## config.mk

```make
export PLATFORM = ihp-sg13g2
export DESIGN_NAME = cbya_seq_adder
export DESIGN_NICKNAME = d
export VERILOG_FILES = /design/src/rtl/cbya_seq_adder.sv
export SDC_FILE = /design/constraint.sdc
export NUM_CORES = 1
export LEC_CHECK = 0
export BUFFER_PORTS_ARGS = -buffer_cell sg13g2_buf_2
export CORE_AREA = 17 17 239 132
export DETAILED_ROUTE_END_ITERATION = 10
export DIE_AREA = 0 0 256 149
export GPL_TIMING_DRIVEN = 0
export SLEW_MARGIN = 40
export SYNTH_ARGS = -nofsm -noshare
export SYNTH_HDL_FRONTEND = slang
export SYNTH_SLANG_ARGS = --single-unit
```

## constraint.sdc

```tcl
create_clock -name clk -period 2.5 [get_ports clk]
set_input_delay 0.375 -clock clk [delete_from_list [all_inputs] [get_ports clk]]
set_output_delay 0.375 -clock clk [all_outputs]
set_load 0.02 [all_outputs]
```

## src/rtl/cbya_seq_adder.sv

```systemverilog
// cbya_seq_adder: byte-serial WIDTH-bit adder on one 8-bit carry-bypass slice; ports clk/rst, in_valid/in_ready/a/b/cin in, out_valid/out_ready/sum/cout/overflow/bp_mask out
module cbya_seq_adder #(
  parameter int WIDTH = 32,
  localparam int NBYTES = WIDTH / 8
) (
  input  logic              clk,
  input  logic              rst,
  input  logic              in_valid,
  output logic              in_ready,
  input  logic [WIDTH-1:0]  a,
  input  logic [WIDTH-1:0]  b,
  input  logic              cin,
  output logic              out_valid,
  input  logic              out_ready,
  output logic [WIDTH-1:0]  sum,
  output logic              cout,
  output logic              overflow,
  output logic [NBYTES-1:0] bp_mask
);
  localparam int CW = NBYTES > 1 ? $clog2(NBYTES) : 1;
  typedef enum logic [1:0] {IDLE, RUN, DONE} state_t;
  state_t state, state_n;
  logic [WIDTH-1:0] a_r, b_r;
  logic [CW-1:0] cnt;
  logic carry, bypass, ripple_c, slice_c, last;
  logic [7:0] sa, sb, ss;
  assign sa = a_r[8*cnt +: 8];
  assign sb = b_r[8*cnt +: 8];
  assign bypass = &(sa ^ sb);
  assign {ripple_c, ss} = {1'b0, sa} + {1'b0, sb} + 9'(carry);
  assign slice_c = bypass ? carry : ripple_c;
  assign last = cnt == CW'(NBYTES - 1);
  assign in_ready = state == IDLE && !rst;
  assign out_valid = state == DONE;
  always_ff @(posedge clk)
    state <= rst ? IDLE : state_n;
  always_comb begin
    state_n = state;
    state_n = state == IDLE ? (in_valid ? RUN : IDLE)
            : state == RUN  ? (last ? DONE : RUN)
            : (out_ready ? IDLE : DONE);
  end
  always_ff @(posedge clk) begin
    if (rst) begin
      a_r      <= '0;
      b_r      <= '0;
      carry    <= 1'b0;
      cnt      <= '0;
      sum      <= '0;
      cout     <= 1'b0;
      overflow <= 1'b0;
      bp_mask  <= '0;
    end else if (state == IDLE && in_valid) begin
      a_r     <= a;
      b_r     <= b;
      carry   <= cin;
      cnt     <= '0;
      bp_mask <= '0;
    end else if (state == RUN) begin
      sum[8*cnt +: 8] <= ss;
      carry           <= slice_c;
      bp_mask[cnt]    <= bypass;
      cnt             <= last ? '0 : cnt + CW'(1);
      if (last) begin
        cout     <= slice_c;
        overflow <= (a_r[WIDTH-1] == b_r[WIDTH-1]) && (ss[7] != a_r[WIDTH-1]);
      end
    end
  end
endmodule

```

## Word level (Yosys, flattened, before mapping)

Cells that the tools add are included.

| storage, ports and cells | value |
|---|---|
| flip-flop bits (word level) | 107 |
| bits of input ports | 69 |
| word-level logic and storage cells | 50 |

| operators by class | value |
|---|---|
| add/sub/neg operators | 4 |
| order comparisons | 2 |
| equality and inequality tests | 5 |
| shifts and indexed selects | 4 |
| mux-type cells | 13 |
| bitwise operators | 2 |
| reductions and logical operators | 11 |

Operators by type and width:

| kind | number |
|---|---|
| 32-bit by 6-bit indexed part select with 8-bit output | 2 |
| 5-bit negator with 34-bit output | 1 |
| 8-bit by 34-bit variable shift with 32-bit output (first input constant) | 1 |
| 8-bit by 34-bit indexed part select with 32-bit output | 1 |
| 32-bit bitwise mux | 1 |
| 2-bit two-way mux | 5 |
| 8-bit by 8-bit adder with 9-bit output | 1 |
| 9-bit by 1-bit adder with 9-bit output | 1 |
| 8-bit AND reduction | 1 |
| 8-bit XOR | 1 |
| 1-bit two-way mux | 5 |
| 4-bit bitwise mux | 1 |
| 2-bit equality test (second input constant) | 2 |
| 1-bit logical AND | 4 |
| 2-bit by 3-bit less-than comparator with 1-bit output (second input constant) | 1 |
| 3-bit AND reduction | 1 |
| 2-bit by 1-bit adder with 2-bit output (second input constant) | 1 |
| 1-bit demux with 2-bit select | 1 |
| 2-bit by 1-bit equality test with 1-bit output (second input constant) | 1 |
| 2-bit by 1-bit greater-or-equal comparator with 1-bit output (second input constant) | 1 |
| 2-bit zero test | 1 |
| 2-bit AND reduction | 1 |
| 2-bit nonzero test | 1 |
| 2-bit OR reduction | 1 |
| 4 further kinds | 4 |

## Logic depth before layout (Yosys ltp)

Gate-level depths: netlist of run 1.

| depth | value |
|---|---|
| depth in word-level cells | 6 |
| mapped depth | 12 |
| mapped depth without buffers | 9 |

## Least setup slack after synthesis of run 1

OpenSTA, ideal clock, no wires.

| timing path | value |
|---|---|
| path kind | flip-flop to flip-flop |
| start | reg cnt[0] |
| end | reg overflow |
| data arrival time | 1.496 ns |
| required time | 2.374 ns |
| slack | 0.878 ns |
| cell stages (with the launch flop) | 13 |
| clock period less this slack | 1.622 ns |
| cells stage by stage | dfrbpq_1 -> buf_16 -> buf_16 -> mux4_1 -> a22oi_1 -> nand2b_1 -> a21o_2 -> nand4_1 -> and3_1 -> and3_1 -> buf_8 -> or3_1 -> nand3_1 |

| on the way | value |
|---|---|
| word-level cells in the longest chain between the ends | 5 |
| elaborated cells between the ends (all ways) | 8 |
| classes of those cells | add/sub: 2; eq/ne: 2; shift: 2; reduce/logical: 2 |

RTL lines:

| what | RTL line | text |
|---|---|---|
| from (decl) | 24 | `logic [CW-1:0] cnt;` |
| from (signal assigned) | 63 | `cnt <= last ? '0 : cnt + CW'(1);` |
| 32-bit by 6-bit indexed part select with 8-bit output (on tied branches) | 27, 28 |  |
| 8-bit by 8-bit adder with 9-bit output | 30 | `assign {ripple_c, ss} = {1'b0, sa} + {1'b0, sb} + 9'(carry);` |
| 9-bit by 1-bit adder with 9-bit output | 30 |  |
| 1-bit inequality test | 66 | `overflow <= (a_r[WIDTH-1] == b_r[WIDTH-1]) && (ss[7] != a_r[WIDTH-1]);` |
| 1-bit logical AND | 66 |  |
| to (signal assigned) | 66 |  |
| to (decl) | 17 | `output logic overflow,` |

Parallel ways exist; a longest one is shown, timed or not.
A chain may end at the register's enable or synchronous reset.

## Worst setup path in the final report of run 1

| timing path | value |
|---|---|
| start | reg cnt[0] |
| end | reg bp_mask[3] |

| on the way | value |
|---|---|
| word-level cells in the longest chain between the ends | 5 |
| elaborated cells between the ends (all ways) | 10 |
| classes of those cells | order compare: 2; shift: 2; mux: 3; bitwise: 1; reduce/logical: 2 |

RTL lines:

| what | RTL line | text |
|---|---|---|
| parallel branches: the longest is 4 deep, another holds 32-bit by 6-bit indexed part select with 8-bit output | n/a |  |
| 4-bit bitwise mux * | 62 | `bp_mask[cnt] <= bypass;` |
| to (signal, indexed assignment) | 62 |  |
| to (decl) | 18 | `output logic [NBYTES-1:0] bp_mask` |

Every way passes the cells marked *.

==> flow_metrics.tcl, run 1 <==
set metrics [dict create \
    period_share 0.922 \
    die_w_um 256 \
    crit_buf_inv 5 \
    hold_buffers 0 \
    cts_setup_buffers 0 \
    setup_tns_ns 0 \
    cp_data_arrival_time_ns 2.47 \
    layout.nets 905 \
    start_kind "register" \
    power_density_nw_per_um2 341 \
    tightest_slew_ns 0.635 \
    die-area_um2 38100 \
    synth.distinct_cells 30 \
    p_seq_frac 0.572 \
    num_antenna_cells 0 \
    fmax_ghz 0.434 \
    cp_slowest_cell "buf_1" \
    status "complete, but fails checks" \
    critPathTopFamily "buffers and inverters" \
    ir_worst_vdd_v 0.00555 \
    clockPowerShare 0.343 \
    finalSetupViolCount 0 \
    p_total_mw 4.26 \
    comb_power_share 0.085 \
    syn_inst 568 \
    stdcell_count 839 \
    fp-row-count 29 \
    wl_per_cell_um 26.0 \
    cts_resized 0 \
    dpl.hpwl_mm 17.8 \
    syn-mean-instance-area_um2 17.1 \
    io_pins 109 \
    cts_sinks 107 \
    coreArea_um2 24300 \
    drv_slew 0 \
    yosys-top-cells-count "nand2_1, dfrbpq_1, a21oi_1" \
    antenna_found_initial 0 \
    cts_made_buffers 17 \
    clk_pin_slew_ns 0.03 \
    period_needed_ns 2.30 \
    htreeDepth 4 \
    grt_overflow 0 \
    p_sw_uw 731 \
    netlist_area_um2 9700 \
    ys_ff_latch 107 \
    crit_fanout 8 \
    clockRootBuffer "buf_8" \
    p_leak_nw 806 \
    dp_cells 817 \
    cts_tree "done" \
    grt_usage 0.0766 \
    tap-cell-count 0 \
    drt_iter0_drc 138 \
    drv_fanout 1 \
    initial_core_util 0.400 \
    crit_chain "buf_16, buf_16, buf_1, buf_2, buf_1, mux4_1, xor2_1, nand3_1, nor3_1, a21oi_1, nor3_1" \
    fp.dieH_um 149 \
    grt_pass1_wl_mm 32.7 \
    grt_pass1_vias 4679 \
    end_kind "register" \
    ys_seq_area_frac 0.541 \
    fin_util 0.514 \
    num_vias 4525 \
    skew_ns 0.00502 \
    p_int_mw 3.53 \
    min_path_type "in2reg" \
    ant_nets 0 \
    io_buffer_count 108 \
    grt_max_degree 17 \
    gp_congestion 0.494 \
    critPathRequiredTime_ns 2.66 \
    clk_path_buf_depth 2 \
    layout-drive-gt1-share 0.161 \
    totalWireLength_mm 21.8 \
    syn_to_final_growth_pct 28.7 \
    netlist.area_leader.share 0.541 \
    drt-vias-per-instance 5.39 \
    remaining_drc_errors 0 \
    first_pass_iters 4 \
    cp_slowest_stage_delay_ns 0.36 \
    maxCapViolCount 0 \
    synth.most_common_cell "nand2_1" \
    violations "max-fanout violations" \
    synthTopCellsByArea "dfrbpq_1, nand2_1, a21oi_1" \
    critical_path_class "reg2reg" \
    hold_viol 0 \
    rsz0062_at_grt "no" \
    ys.flop_type "dfrbpq_1" \
    swShare 0.172 \
    clk_latency_ns 0.30 \
    yosysTopAreaCell "dfrbpq_1" \
    maxSlewHeadroom 0.747 \
    synth-warning-count 1 \
]
## worst register-to-register path, delay by kind of cell, from the launching register on
| kind | cells | stage delay [ns] |
|---|---|---|
| AOI/OAI and AO/OA | 1 | 0.07 |
| xor gates and xnor gates | 1 | 0.16 |
| buffers and inverters | 5 | 0.94 |
| DFF | 1 | 0.22 |
| muxes | 1 | 0.32 |
| and+or+nand+nor | 3 | 0.46 |
## area by class of cell
class	count	area, µm²
Fill cell	1377	11800
Sequential cell	107	5240
Multi-Input combinational cell	414	4010
Timing Repair Buffer	143	1230
Tie cell	107	777
Clock buffer	17	749
Buffer	42	417
Clock inverter	5	27.2
Inverter	4	21.8
## path summary, 6_finish.rpt
kind                        startpoint                      end  slack, ns  cells past startpoint
setup / recovery   cnt[0]$_SDFFE_PP0P_  bp_mask[3]$_SDFFE_PP0P_       0.20                     11
hold / removal                   a[14]     a_r[14]$_SDFFE_PP0P_       0.25                      3
setup reg to reg   cnt[0]$_SDFFE_PP0P_  bp_mask[3]$_SDFFE_PP0P_       0.20                     11
hold reg to reg   a_r[13]$_SDFFE_PP0P_     a_r[13]$_SDFFE_PP0P_       0.29                      2
## placed cells by master (no fill, tap or decap), types with 4 or more instances in the layout
master | netlist | layout
nand2_1 | 165 | 165
buf_2 | 2 | 110
dfrbpq_1 | 107 | 107
tiehi | 1 | 107
a21oi_1 | 91 | 91
buf_1 | 36 | 71
nor2_1 | 35 | 35
nor3_1 | 27 | 27
buf_16 | 2 | 18
mux4_1 | 16 | 16
o21ai_1 | 14 | 14
xnor2_1 | 11 | 11
and2_1 | 11 | 11
inv_1 | 4 | 9
nand3_1 | 8 | 8
nand2b_1 | 6 | 6
xor2_1 | 4 | 4
or2_1 | 4 | 4
a22oi_1 | 4 | 4
and3_1 | 4 | 4
## logic make-up (layout without fill, tap and decap cells)
logic type / after synthesis / in the layout / share of synthesized area
other cells: 1 / 107 / 0.000748
compound gates: 113 / 113 / 0.108
mux: 16 / 16 / 0.0629
simple gates: 270 / 270 / 0.220
flops: 107 / 107 / 0.541
buf+inv: 46 / 211 / 0.0453
xor+xnor: 15 / 15 / 0.0225
## registers in the layout, summed over array words and instances, names as in the netlist
signal	count
state	2
b_r	32
overflow	1
a_r	32
bp_mask	4
cout	1
cnt	2
carry	1
sum	32
## power by group through the flow
stage	clock [mW]	combinational, mW	sequential [mW]
after floorplan	0	0.225	2.45
after CTS	1.49	0.364	2.43
final	1.46	0.363	2.43
after global routing	1.54	0.405	2.44
after global placement	0	0.341	2.45
after detailed placement	0	0.363	2.46
## routing by layer
| metal | wire length [µm] | vias up | share of wire | global-route usage |
|---|---|---|---|---|
| Metal1 | - | 2449 | - | - |
| Metal2 | 11800 | 2014 | 0.54 | 0.191 |
| Metal3 | 9560 | 60 | 0.44 | 0.123 |
| Metal4 | 436 | 2 | 0.020 | 0 |
| Metal5 | 33 | - | 0.0015 | 0 |
## through the flow
stage	hold WS, ns	area (µm²)	setup slack, ns
finish	0.246	12500	0.196
global route	0.221	12500	0.0397
CTS	0.220	12500	0.200
detailed placement	0.287	11700	0.205
global placement	0.286	11400	0.737
floorplan	0.277	10500	0.878
No activity file was read; power rests on OpenSTA's default activity.
==> run 2, diff against run 1 <==
--- a/config.mk
+++ b/config.mk
@@ -5,10 +5,11 @@
 export SDC_FILE = /design/constraint.sdc
 export NUM_CORES = 1
 export LEC_CHECK = 0
+export ABC_AREA = 1
 export BUFFER_PORTS_ARGS = -buffer_cell sg13g2_buf_2
-export CORE_AREA = 17 17 239 132
+export CORE_AREA = 17 17 234 129
 export DETAILED_ROUTE_END_ITERATION = 10
-export DIE_AREA = 0 0 256 149
+export DIE_AREA = 0 0 251 146
 export GPL_TIMING_DRIVEN = 0
 export SLEW_MARGIN = 40
 export SYNTH_ARGS = -nofsm -noshare
==> flow_metrics.tcl, run 2 <==
set metrics [dict create \
    cp_data_arrival_time_ns 2.48 \
    critical_path_class "reg2reg" \
    maxCapViolCount 0 \
    yosysTopAreaCell "dfrbpq_1" \
    status "complete, but fails checks" \
    drv_slew 0 \
    maxSlewHeadroom 0.878 \
    register_area_um2 5240 \
    multiInputGateArea_um2 3270 \
    post-place-ws_ns 0.0630 \
    grt_overflow 0 \
    timing.rr.end "cout$_SDFFE_PP0P_" \
    first_pass_iters 4 \
    initial_core_util 0.393 \
    drv_fanout 1 \
    wl_metal3_mm 12.1 \
    ys_ff_latch 107 \
    grt_max_degree 17 \
    remaining_drc_errors 0 \
    cts_sinks 107 \
    largestRegisters "a_r: 32 flops, b_r: 32 flops, sum: 32 flops" \
    clk_pin_slew_ns 0.03 \
    syn_to_final_growth_pct 30.3 \
    drt-vias-per-instance 5.33 \
    hold_viol 0 \
    dpl.hpwl_mm 18.9 \
    fp-row-count 29 \
    hold_buffers 0 \
    syn-mean-instance-area_um2 16.0 \
    tap-cell-count 0 \
    p_leak_nw 788 \
    ys_seq_area_frac 0.563 \
    htreeDepth 4 \
    finalSetupViolCount 0 \
    end_kind "register" \
    final.setup.worst_slack_ns 0.191 \
    crit_start "cnt[1]$_SDFFE_PP0P_" \
    die-area_um2 36600 \
    yosys-top-cells-count "a21oi_1, o21ai_1, dfrbpq_1" \
    fp.dieH_um 146 \
    io_pins 109 \
    period_needed_ns 2.31 \
    num_vias 4582 \
    grt_usage 0.0828 \
    layout_common_cells "buf_2, a21oi_1, o21ai_1" \
    wl_per_cell_um 26.7 \
    synthTopCellsByArea "dfrbpq_1, a21oi_1, o21ai_1" \
    period_share 0.924 \
    synth-warning-count 1 \
    clk_latency_ns 0.30 \
    die_w_um 251 \
    skew_ns 0.00487 \
    grt_pass1_wl_mm 33.7 \
    ys.flop_type "dfrbpq_1" \
    rsz0062_at_grt "no" \
    wl_metal4_um 421 \
    power_density_nw_per_um2 364 \
    grt_pass1_vias 4883 \
    drt_iter0_drc 192 \
    antenna_found_initial 0 \
    coreArea_um2 23700 \
    fmax_ghz 0.433 \
    crit_fanout 8 \
    ir_worst_vdd_v 0.00398 \
    setup_tns_ns 0 \
    wl_metal2_mm 10.4 \
    min_path_type "in2reg" \
    fillerInstances 1388 \
    num_antenna_cells 0 \
    timing.rr.start "cnt[1]$_SDFFE_PP0P_" \
    layout.nets 926 \
    gp_congestion 0.502 \
    regToRegSetupSlack_ns 0.19 \
    worstSetupEndpoint "cout$_SDFFE_PP0P_" \
    totalWireLength_mm 22.9 \
    layout-drive-gt1-share 0.174 \
    cts_made_buffers 17 \
    ant_nets 0 \
    netlist_area_um2 9320 \
    clockRootBuffer "buf_8" \
    clk_path_buf_depth 2 \
    cts_tree "done" \
    netlist.area_leader.share 0.563 \
    violations "max-fanout violations" \
    final_common_cell "buf_2" \
    reg2reg_depth 17 \
    tightest_slew_ns 0.307 \
    critPathRequiredTime_ns 2.67 \
    io_buffer_count 107 \
    synth.distinct_cells 27 \
    start_kind "register" \
    synth.most_common_cell "a21oi_1" \
    syn_inst 584 \
]
run 2: cell types whose count changed in the layout (fill, tap and decap cells not counted), sizes merged, moves of 4 or more:
cell   previous run  this run
nor3             28         2
a22oi             4        25
o21ai            14       108
or2               4         0
inv               9        85
xnor2            11         5
nor2b             1         6
a21oi            93       109
nand2           165        51
nor2             35        20
mux4             16         0
run 2: cell type report:
class                           instances  share of cell area
Buffer                                 39              0.0294
Clock buffer                           17              0.0617
Clock inverter                          5             0.00224
Inverter                               80              0.0365
Multi-Input combinational cell        357               0.269
Sequential cell                       107               0.432
Tie cell                              107              0.0640
Timing Repair Buffer                  148               0.105
run 2: critical path: stages, from the launching register on:
cell and delay (ns):
dfrbpq_1 0.21, buf_16 0.09, buf_1 0.20, nor2_2 0.09, buf_8 0.09, buf_2 0.12, buf_1 0.14, buf_2 0.16
a22oi_1 0.10, and2_1 0.13, nand2_1 0.09, nor2b_1 0.11, and2_1 0.10, nand2_1 0.04, nand2_1 0.09, a221oi_1 0.24
buf_1 0.13, a21oi_1 0.06
run 2: worst min path at each step:
stage | start | cells after the start | slack, ns | end
6_report | a[27] | 3 | 0.24 | a_r[27]$_SDFFE_PP0P_
5_1_grt | a[22] | 3 | 0.22 | a_r[22]$_SDFFE_PP0P_
4_1_cts | a[27] | 3 | 0.22 | a_r[27]$_SDFFE_PP0P_
3_5_place_dp | a_r[25]$_SDFFE_PP0P_ | 2 | 0.29 | a_r[25]$_SDFFE_PP0P_
3_3_place_gp | a_r[25]$_SDFFE_PP0P_ | 2 | 0.29 | a_r[25]$_SDFFE_PP0P_
2_1_floorplan | a_r[9]$_SDFFE_PP0P_ | 2 | 0.27 | a_r[9]$_SDFFE_PP0P_
run 2: per-stage QoR:
| step | instances | util | power (mW) | area [µm²] | hold WS [ns] |
|---|---|---|---|---|---|
| after floorplan | 690 | - | 2.77 | 10100 | 0.271 |
| after global placement | 797 | 0.466 | 2.93 | 11100 | 0.292 |
| after detailed placement | 836 | 0.478 | 2.95 | 11300 | 0.295 |
| after CTS | 858 | 0.511 | 4.42 | 12100 | 0.216 |
| after global routing | 860 | 0.512 | 4.54 | 12100 | 0.220 |
| final | 860 | 0.512 | 4.41 | 12100 | 0.240 |
run 2: where the power goes:
part	total (mW)	internal (mW)	switching, mW
Clock	1.47	0.964	0.504
Sequential	2.49	2.45	0.0413
Combinational	0.449	0.159	0.290
run 2: cell families after synthesis:
group / after synthesis / share of synthesized area
xor+xnor: 8 / 0.0125
buf+inv: 119 / 0.0859
flops: 107 / 0.563
compound gates: 244 / 0.243
simple gates: 105 / 0.0948
other cells: 1 / 0.000779
run 2: timing repair:
action                     4_1_cts  5_1_grt
setup endpoints to repair        0       13
resized for setup                0        3
setup buffers                    0        2
run 2: metal layers:
metal / share of wire / vias up / track usage
Metal3: 0.53 / 65 / 0.162
Metal5: 0 / - / 0
Metal4: 0.018 / 0 / 0.00261
Metal1: - / 2485 / -
Metal2: 0.45 / 2032 / 0.166
==> run 3, diff against run 2 <==
--- a/config.mk
+++ b/config.mk
@@ -7,10 +7,14 @@
 export LEC_CHECK = 0
 export ABC_AREA = 1
 export BUFFER_PORTS_ARGS = -buffer_cell sg13g2_buf_2
-export CORE_AREA = 17 17 234 129
+export CELL_PAD_IN_SITES_DETAIL_PLACEMENT = 0
+export CELL_PAD_IN_SITES_GLOBAL_PLACEMENT = 1
+export CORE_AREA = 17 17 272 148
+export CTS_BUF_LIST = sg13g2_buf_4 sg13g2_buf_8
 export DETAILED_ROUTE_END_ITERATION = 10
-export DIE_AREA = 0 0 251 146
+export DIE_AREA = 0 0 289 165
 export GPL_TIMING_DRIVEN = 0
+export PLACE_DENSITY_LB_ADDON = 0.1
 export SLEW_MARGIN = 40
 export SYNTH_ARGS = -nofsm -noshare
 export SYNTH_HDL_FRONTEND = slang
==> flow_metrics.tcl, run 3 (synthesis results as in run 2) <==
set metrics [dict create \
    status "complete, but fails checks" \
    violations "max-fanout violations" \
    drt-vias-per-instance 5.26 \
    cts_sinks 107 \
    clockRootBuffer "buf_8" \
    final_common_cell "buf_2" \
    gp_congestion 0.497 \
    grt_usage 0.0720 \
    cp_slowest_cell "dfrbpq_1" \
    timing.rr.end "overflow$_SDFFE_PP0P_" \
    period_share 0.899 \
    syn_to_final_growth_pct 27.3 \
    layout-drive-gt1-share 0.180 \
    maxCapViolCount 0 \
    critPathTopFamily "simple AND/OR/NAND/NOR gates" \
    antenna_found_initial 0 \
    maxSlewHeadroom 0.843 \
    place_area_um2 11300 \
    stdcell_area_um2 11900 \
    largestRegisters "a_r: 32 flops, b_r: 32 flops, sum: 32 flops" \
    hold_viol 0 \
    grt_max_degree 17 \
    htreeDepth 4 \
    hold_end "a_r[25]$_SDFFE_PP0P_" \
    period_needed_ns 2.25 \
    register_area_um2 5240 \
    wl_per_cell_um 29.8 \
    num_antenna_cells 0 \
    cp_slowest_stage_delay_ns 0.21 \
    die-area_um2 47700 \
    first_pass_iters 4 \
    layout.nets 931 \
    num_vias 4553 \
    timing.rr.start "cnt[1]$_SDFFE_PP0P_" \
    remaining_drc_errors 0 \
    power_density_nw_per_um2 330 \
    crit_buf_inv 5 \
    fp-row-count 34 \
    clk_latency_ns 0.23 \
    clk_path_buf_depth 2 \
    drv_slew 0 \
    cts_tree "done" \
    io_pins 109 \
    crit_fanout 8 \
    cts_made_buffers 17 \
    fp.dieH_um 165 \
    ant_nets 0 \
    drv_fanout 1 \
    fmax_ghz 0.445 \
    critical_path_class "reg2reg" \
    io_buffer_count 107 \
    cp.depth 23 \
    grt_overflow 0 \
    finalSetupViolCount 0 \
    dpl.hpwl_mm 21.3 \
    grt_pass1_wl_mm 37.7 \
    hold_start "a_r[25]$_SDFFE_PP0P_" \
    crit_chain "buf_16, buf_2, nor2_2, buf_8, buf_2, nand2_1, nand2_1, nor2_1, nand2_1, a21oi_1, o21ai_1, buf_2, nand2_2, nand2_2, nand2_2, nand2_2, nand3_1, nand2_2, nand3_1, nand2_2, nand2_2, nand3_1, a21oi_1" \
    setup_tns_ns 0 \
    totalWireLength_mm 25.8 \
    die_w_um 289 \
    start_kind "register" \
    tightest_slew_ns 0.393 \
    initial_core_util 0.285 \
    p_leak_nw 1340 \
    crit_top_cell "nand2_2" \
    hold_buffers 0 \
    multiInputGateArea_um2 3270 \
    ir_worst_vdd_v 0.00539 \
    clk_pin_slew_ns 0.04 \
    hold_depth 2 \
    regToRegSetupSlack_ns 0.25 \
    fillerInstances 2173 \
    min_path_type "reg2reg" \
    end_kind "register" \
    coreArea_um2 32700 \
    tap-cell-count 0 \
    grt_pass1_vias 5148 \
    layout_common_cells "buf_2, a21oi_1, o21ai_1" \
    drt_iter0_drc 144 \
    skew_ns 0.00427 \
    critPathRequiredTime_ns 2.60 \
    cp_data_arrival_time_ns 2.35 \
    reg2reg_depth 23 \
]
[run 3: changes by cell type in the layout (fill, tap and decap cells not counted), sizes merged]
cell	before	now
buf	204	209
[run 3: metrics by stage]
| step | setup slack (ns) | total power [mW] | utilization | hold WS [ns] | cells |
|---|---|---|---|---|---|
| global placement | 0.386 | 2.96 | 0.338 | 0.285 | 797 |
| floorplan | 0.886 | 2.77 | - | 0.271 | 690 |
| finish | 0.252 | 3.92 | 0.363 | 0.300 | 865 |
| global route | -0.00331 | 4.06 | 0.363 | 0.278 | 865 |
| detailed placement | -0.106 | 2.98 | 0.347 | 0.292 | 836 |
| CTS | 0.00907 | 3.94 | 0.360 | 0.279 | 859 |
[run 3: worst max-delay path by stage]
stage	startpoint	endpoint	slack (ns)
4_1_cts	cnt[1]$_SDFFE_PP0P_	overflow$_SDFFE_PP0P_	0.009
6_report	cnt[1]$_SDFFE_PP0P_	overflow$_SDFFE_PP0P_	0.25
2_1_floorplan	cnt[1]$_SDFFE_PP0P_	overflow$_SDFFE_PP0P_	0.89
5_1_grt	cnt[1]$_SDFFE_PP0P_	overflow$_SDFFE_PP0P_	-0.003
3_5_place_dp	cnt[1]$_SDFFE_PP0P_	carry$_SDFFE_PP0P_	-0.11
3_3_place_gp	cnt[1]$_SDFFE_PP0P_	overflow$_SDFFE_PP0P_	0.39
[run 3: power by group]
part | internal, mW | switching, mW
sequential | 2.45 | 0.0426
combinational | 0.164 | 0.307
clock | 0.503 | 0.449
total | 3.12 | 0.799
[run 3: routing by layer]
| metal | up-vias | routed length [µm] | track usage |
|---|---|---|---|
| Metal5 | - | 0 | 0 |
| Metal4 | 0 | 224 | 0 |
| Metal3 | 41 | 13300 | 0.137 |
| Metal2 | 2021 | 12200 | 0.153 |
| Metal1 | 2491 | - | - |
[run 3: tightest hold or removal path: stages (launching register included)]
cell      delay, ns
dfrbpq_1       0.17
inv_1          0.05
a21oi_1        0.06
[run 3: layout make-up]
cell class                      instances  share of cell area
Buffer                                 39              0.0301
Clock buffer                           17              0.0338
Clock inverter                          5             0.00230
Inverter                               80              0.0373
Multi-Input combinational cell        357               0.276
Sequential cell                       107               0.442
Tie cell                              107              0.0655
Timing Repair Buffer                  153               0.113
[run 3: timing repair]
item | 4_1_cts | 5_1_grt
setup buffers | 1 | 6
pin swaps | 1 | 2
gates resized for setup | 2 | 6
setup endpoints to repair | 11 | 15
